===== config.mk =====
export PLATFORM = ihp-sg13g2
export DESIGN_NAME = piso_tx
export DESIGN_NICKNAME = d
export VERILOG_FILES = /design/src/rtl/piso_tx.sv
export SDC_FILE = /design/constraint.sdc
export NUM_CORES = 1
export LEC_CHECK = 0
export ABC_AREA = 1
export BUFFER_PORTS_ARGS = -buffer_cell sg13g2_buf_2
export CAP_MARGIN = 40
export CELL_PAD_IN_SITES_DETAIL_PLACEMENT = 1
export CELL_PAD_IN_SITES_GLOBAL_PLACEMENT = 1
export CORE_AREA = 18 18 81 84
export CTS_CLUSTER_SIZE = 4
export DETAILED_ROUTE_END_ITERATION = 8
export DIE_AREA = 0 0 99 102
export PLACE_DENSITY = 0.57
export SLEW_MARGIN = 5
export SYNTH_ARGS = -nofsm -noshare
export SYNTH_HDL_FRONTEND = slang
export SYNTH_SLANG_ARGS = --single-unit
export TNS_END_PERCENT = 100

===== constraint.sdc =====
create_clock -name clk -period 2.3 [get_ports clk]
set_clock_uncertainty 0.05 [all_clocks]
set_input_delay 0.115 -clock clk [delete_from_list [all_inputs] [get_ports clk]]
set_output_delay 0.115 -clock clk [all_outputs]
set_load 0.005 [all_outputs]

===== src/rtl/piso_tx.sv =====
// piso_tx: parallel-in serial-out transmitter, LSB first.
// A word is captured on an accepted load (load=1 while ready=1). One data bit
// is then driven per cycle, followed by a one-cycle done pulse back in IDLE.
// Optional feature: define PISO_TX_PARITY_EN to append one even-parity bit
// (PAR state) after the data bits. The port list is identical in both builds.
// Reset clr is asynchronous and active-high.
module piso_tx #(
    parameter int WIDTH = 8
) (
    input  logic             clk,
    input  logic             clr,
    input  logic [WIDTH-1:0] din,
    input  logic             load,
    output logic             ready,
    output logic             sout,
    output logic             busy,
    output logic             done
);

    // Counter only has to reach WIDTH-1, so it never wraps inside a frame.
    localparam int CW = (WIDTH > 1) ? $clog2(WIDTH) : 1;
    localparam logic [CW-1:0] LAST_BIT = CW'(WIDTH - 1);

    localparam logic [1:0] IDLE  = 2'd0;
    localparam logic [1:0] SHIFT = 2'd1;
`ifdef PISO_TX_PARITY_EN
    localparam logic [1:0] PAR   = 2'd2;
`endif

    logic [1:0]       state_reg;
    logic [WIDTH-1:0] shreg_reg;
    logic [CW-1:0]    cnt_reg;
    logic             sout_reg;
    logic             busy_reg;
    logic             done_reg;
`ifdef PISO_TX_PARITY_EN
    logic             par_reg;
`endif

    // ready is a pure decode of the state register so a load can be taken
    // in the very cycle the done pulse is shown.
    assign ready = (state_reg == IDLE);
    assign sout  = sout_reg;
    assign busy  = busy_reg;
    assign done  = done_reg;

`ifdef PISO_TX_PARITY_EN
    // Parity accumulator: latched once at accept so later din changes cannot
    // corrupt the trailing bit.
    always_ff @(posedge clk or posedge clr) begin
        if (clr) begin
            par_reg <= 1'b0;
        end else if (state_reg == IDLE && load) begin
            par_reg <= ^din;
        end
    end
`endif

    // Frame sequencer: state, shift register, bit counter and the registered
    // serial/status outputs all advance together.
    always_ff @(posedge clk or posedge clr) begin
        if (clr) begin
            state_reg <= IDLE;
            shreg_reg <= '0;
            cnt_reg   <= '0;
            sout_reg  <= 1'b0;
            busy_reg  <= 1'b0;
            done_reg  <= 1'b0;
        end else begin
            // done is a single-cycle pulse unless re-asserted below.
            done_reg <= 1'b0;
            case (state_reg)
                IDLE: begin
                    if (load) begin
                        // Bit 0 goes out on the accepting edge itself.
                        state_reg <= SHIFT;
                        sout_reg  <= din[0];
                        shreg_reg <= din >> 1;
                        cnt_reg   <= '0;
                        busy_reg  <= 1'b1;
                    end else begin
                        sout_reg  <= 1'b0;
                    end
                end
                SHIFT: begin
                    if (cnt_reg == LAST_BIT) begin
`ifdef PISO_TX_PARITY_EN
                        state_reg <= PAR;
                        sout_reg  <= par_reg;
`else
                        state_reg <= IDLE;
                        sout_reg  <= 1'b0;
                        busy_reg  <= 1'b0;
                        done_reg  <= 1'b1;
`endif
                    end else begin
                        cnt_reg   <= cnt_reg + CW'(1);
                        sout_reg  <= shreg_reg[0];
                        shreg_reg <= shreg_reg >> 1;
                    end
                end
`ifdef PISO_TX_PARITY_EN
                PAR: begin
                    state_reg <= IDLE;
                    sout_reg  <= 1'b0;
                    busy_reg  <= 1'b0;
                    done_reg  <= 1'b1;
                end
`endif
                default: begin
                    // Unreachable encodings fall back to a quiet IDLE.
                    state_reg <= IDLE;
                    sout_reg  <= 1'b0;
                    busy_reg  <= 1'b0;
                end
            endcase
        end
    end

endmodule


==> run_results.csv, run 1 <==
group,metric,value,unit
sta,setup_ws,1260,ps
synth,yosys_warnings,1,
final_layout,final_layout_size_suffix_gt1_frac,0.265,
cts,cts_setup_buffers,0,
synth,yosysSeqAreaShare,0.548,
final_layout,largest_register_ffs,7,
die,taps,0,
power,total_power,0.797,mW
die,start_util,0.290,
synth,synth.most_common_cell,"nand2_1",
final_layout,area_delta_synth_final,10.1,%
die,num_rows,17,
sta,hold_viol_final,0,
die,die_x,99,um
synth,ys.flop_type,"dfrbpq_1",
routing,vias,473,
synth,avgSynthCellArea,18.2,sq um
synth,synthCells,64,
cts,cts_tree,"built",
worst_setup_path,end_kind,"flip-flop",
sta,rsz0062_at_grt,"false",
synth,synth_area_leaders,"dfrbpq_1, nand2_1, mux2_1",
routing,viasPerCell,5.70,
routing,dr_wl_metal3,840,um
sta,period_needed,1040,ps
global_routing,grt.total_usage,0.0312,
sta,finalCritPeriodShare,0.450,
cts,clk_pin_slew,80,ps
global_routing,grt_max_degree,9,
job,maxCapViolations,0,
worst_setup_path,cp.required,2320,ps
sta,drv_slew,0,
synth,syn_area,1160,sq um
worst_setup_path,arrival,1050,ps
synth,synth_top_area_share,0.548,
global_routing,antenna_found_initial,0,
synth,synth_top_cell_by_area,"dfrbpq_1",
power,p_leak,168,nW
cts,h-tree-depth,1,
worst_setup_path,cp-start-kind,"flip-flop",
cts,post_cts_resized,0,
routing,wirelength,1.98,mm
worst_setup_path,worst-path-max-fanout,7,
cts,clk_path_buf_depth,2,
final_layout,diodes,0,
cts,ctsRootBufferMaster,"buf_2",
sta,setup_viol,0,
run_status,status,"completed",
sta,final.setup.tns,0,ps
die,num_io_pins,15,
routing,firstDrtPassIters,2,
routing,routedWlPerCell,23.9,um
synth,ys_types,12,
global_routing,grt_pass1_wl,3.25,mm
worst_setup_path,path_class,"flip-flop to flip-flop",
place,portBuffers,14,
min_path,hold_path_class,"primary input to flip-flop",
sta,slew_headroom,0.912,
die,fp.dieH,102,um
place,place_ws,1290,ps
synth,ys_seq_elements,13,
global_routing,grt.overflow.total,0,
die,coreArea,4010,sq um
cts,clock-sinks,13,
power,ir_worst_vdd,3.66,mV
routing,drc,0,
routing,wl_metal4,6,um
routing,drt_iter0_drc,22,
power,power_density,622,nW/um^2
sta,drv_fanout,0,
cts,cts_hold_buf,0,
routing,drt-metal2-wl,1.13,mm
synth,synthTopCellsByCount,"nand2_1, dfrbpq_1, nand3_1",
sta,worstMarginPinSlew,220,ps
cts,numCtsBuffers,3,
cts,worstSkewPairLatency,180,ps
global_routing,grt_pass1_vias,519,
routing,ant_nets,0,
sta,fmax,966,MHz
place,post-dp-hpwl,1.53,mm
synth,synth_nets,75,
place,place.gp.congestion,0.455,
final_layout,final_nets,95,
die,dieArea,10100,sq um
worst paths after layout:
| path | start | endpoint | slack, ps | cells past startpoint |
|---|---|---|---|---|
| hold reg to reg | shreg_reg[6] | shreg_reg[6] | 260 | 2 |
| setup / recovery | cnt_reg[0] | shreg_reg[4] | 1260 | 6 |
| max in group asynchronous | clr | shreg_reg[1] | 1700 | 3 |
| hold / removal | din[7] | shreg_reg[6] | 50 | 3 |
| min in group asynchronous | clr | cnt_reg[2] | 230 | 2 |
| setup reg to reg | cnt_reg[0] | shreg_reg[4] | 1260 | 6 |
power breakdown:
group	switching, mW	total, mW	internal [mW]
Combinational	0.123	0.235	0.112
Clock	0.0493	0.0771	0.0276
Sequential	0.0425	0.485	0.442
Total	0.215	0.797	0.582
placed cells by master (no fill, tap or decap):
cell type | netlist | routed
inv_1 | 3 | 4
mux2_1 | 6 | 6
nand2_1 | 17 | 17
inv_4 | 2 | 2
nor2_1 | 1 | 1
nand2_2 | 3 | 3
nand3_1 | 11 | 11
buf_2 | 0 | 17
nand2b_1 | 1 | 1
a21oi_1 | 2 | 2
dfrbpq_1 | 13 | 13
buf_1 | 0 | 4
o21ai_1 | 2 | 2
worst max-delay path, cell delays in order (launching register included):
cell	delay [ps]
dfrbpq_1	250
nand3_1	140
nand2_2	80
buf_1	150
nand2_2	130
nand2_1	60
nand2_1	60
through the flow:
stage / instances / instance area [sq um] / hold WS [ps] / utilization
3_3_place_gp: 79 / 1250 / 238 / 0.311
6_report: 83 / 1280 / 46.0 / 0.319
3_5_place_dp: 79 / 1250 / 241 / 0.311
5_1_grt: 83 / 1280 / 46.6 / 0.319
2_1_floorplan: 64 / 1160 / 164 / -
4_1_cts: 83 / 1280 / 43.7 / 0.319
area by class of cell:
type | instances | area (sq um)
Sequential cell | 13 | 637
Multi-Input combinational cell | 43 | 417
Fill cell | 302 | 2730
Inverter | 5 | 38.1
Timing Repair Buffer | 18 | 156
Clock inverter | 1 | 5.44
Clock buffer | 3 | 27.2
metal layers:
layer | vias to the layer above | part of all wire | global-route usage
Metal1 | 258 | - | -
Metal2 | 213 | 0.57 | 0.0813
Metal3 | 2 | 0.42 | 0.0468
Metal4 | 0 | 0.0030 | 0
Metal5 | - | 0 | 0
logic make-up after synthesis:
logic type      after synthesis  synth area share
buf+inv                       8            0.0936
simple gates                 33             0.234
mux                           6            0.0936
flops                        13             0.548
compound gates                4            0.0312
Note: power is estimated with default switching activity, not from simulation.
==> run 2, diff against run 1 <==
- clock period: 2.3 -> 1 ns (I/O delays scaled with it)
==> run_results.csv, run 2 (same netlist as run 1, synthesis figures left out) <==
group,metric,value,unit
run_status,status,"completed",
job,maxCapViolations,0,
sta,setup_ws,129,ps
worst_setup_path,arrival,880,ps
global_routing,grt_pass1_vias,517,
worst_setup_path,crit_end,"shreg_reg[3]",
sta,period_needed,871,ps
final_layout,largest_register_ffs,7,
worst_setup_path,cp.depth,5,
sta,worstMarginPinSlew,227,ps
worst_setup_path,startpoint,"cnt_reg[1]",
global_routing,grt.total_usage,0.0312,
final_layout,final_layout_size_suffix_gt1_frac,0.302,
global_routing,grt.overflow.total,0,
routing,wl_metal4,4,um
cts,numCtsBuffers,3,
routing,top_layer_used,"Metal4",
worst_setup_path,regToRegEndpoint,"shreg_reg[3]",
worst_setup_path,path_class,"flip-flop to flip-flop",
power,p_leak,165,nW
global_routing,grt_pass1_wl,3.33,mm
sta,final.setup.tns,0,ps
die,fp.dieH,102,um
sta,setup_viol,0,
sta,slew_headroom,0.909,
worst_setup_path,cp_cell_sequence,"nand3_1, nand2_2, buf_8, nand3_1, nand2_1",
place,post-dp-hpwl,1.61,mm
sta,rsz0062_at_grt,"false",
die,coreArea,4010,sq um
worst_setup_path,r2r_start,"cnt_reg[1]",
cts,clock-sinks,13,
die,taps,0,
final_layout,most-common-layout-cells,"buf_2, nand2_1, dfrbpq_1",
routing,routedWlPerCell,24.3,um
die,num_rows,17,
die,num_io_pins,15,
routing,dr_wl_metal3,827,um
die,start_util,0.290,
cts,cts_setup_buffers,0,
sta,hold_viol_final,0,
cts,post_cts_resized,0,
cts,clk_path_buf_depth,2,
sta,fmax,1150,MHz
min_path,hold_path_class,"primary input to flip-flop",
power,power_density,1420,nW/um^2
final_layout,area_delta_synth_final,15.9,%
die,die_x,99,um
worst_setup_path,crit_path_top_delay_cell,"dfrbpq_1",
cts,cts_hold_buf,1,
sta,finalCritPeriodShare,0.871,
cts,h-tree-depth,1,
global_routing,antenna_found_initial,0,
place,portBuffers,14,
final_layout,final_nets,98,
routing,drt-metal2-wl,1.26,mm
sta,drv_fanout,0,
routing,ant_nets,0,
cts,worstSkewPairLatency,170,ps
routing,drc,0,
global_routing,grt_max_degree,9,
sta,fin_hold_ws,10.5,ps
worst_setup_path,slowest_delay,240,ps
routing,drt_iter0_drc,22,
worst_setup_path,worst-path-max-fanout,7,
worst_setup_path,rrSetupSlack,130,ps
final_layout,final_cells,86,
routing,wirelength,2.09,mm
final_layout,nFillCells,296,
worst_setup_path,cp_common_cell,"nand3_1",
worst_setup_path,cp.buffers_inverters,1,
place,dp.cells,81,
final_layout,final_common_cell,"buf_2",
cts,ctsRootBufferMaster,"buf_2",
worst_setup_path,cp-start-kind,"flip-flop",
cts,cts_tree,"built",
place,place.gp.congestion,0.456,
cts,clk_pin_slew,80,ps
sta,drv_slew,0,
worst_setup_path,r2r_cells,5,
worst_setup_path,cp.required,1010,ps
routing,vias,463,
routing,viasPerCell,5.38,
routing,firstDrtPassIters,4,
power,ir_worst_vdd,9.84,mV
place,place_ws,144,ps
worst_setup_path,crit_family,"simple AND/OR/NAND/NOR gates",
die,dieArea,10100,sq um
worst_setup_path,end_kind,"flip-flop",
final_layout,diodes,0,
## run 2: cell count changes in the layout (fill, tap and decap cells not counted), sizes merged
cell | previous run | this run
buf | 21 | 23
dlygate4sd3 | 0 | 1
## run 2: tightest hold or removal path, stage by stage
cell and delay, ps:
buf_2 60, nand2_1 50, o21ai_1 50
## run 2: metrics by stage
stage | total power [mW] | cell area [sq um] | util
after floorplan | 1.60 | 1160 | -
after global placement | 1.76 | 1300 | 0.324
after detailed placement | 1.77 | 1300 | 0.324
after CTS | 1.94 | 1350 | 0.336
after global routing | 2.04 | 1350 | 0.336
final | 1.91 | 1350 | 0.336
## run 2: cell type report
class	count	area, sq um	share of cell area
flip-flops and latches	13	637	0.472
multi-input cells	43	417	0.310
repair buffers	21	223	0.166
inverters	5	38.1	0.0283
clock buffers	3	27.2	0.0202
clock inverters	1	5.44	0.00404
## run 2: worst min-delay path by stage
stage / from / depth (start not counted) / endpoint
final: din[0] / 3 / sout
after global routing: din[0] / 3 / sout
after CTS: din[0] / 3 / sout
after detailed placement: din[7] / 3 / shreg_reg[6]
after global placement: din[7] / 3 / shreg_reg[6]
after floorplan: din[0] / 2 / sout
## run 2: report_power, final
| group | switching [mW] | internal [mW] |
|---|---|---|
| Sequential | 0.0798 | 1.02 |
| Clock | 0.107 | 0.0635 |
| Combinational | 0.320 | 0.326 |
| Total | 0.506 | 1.41 |
## run 2: metal layers
layer   vias to the layer above  track usage
Metal1                      262            -
Metal2                      199       0.0837
Metal3                        2       0.0450
Metal4                        0            0
Metal5                        -            0
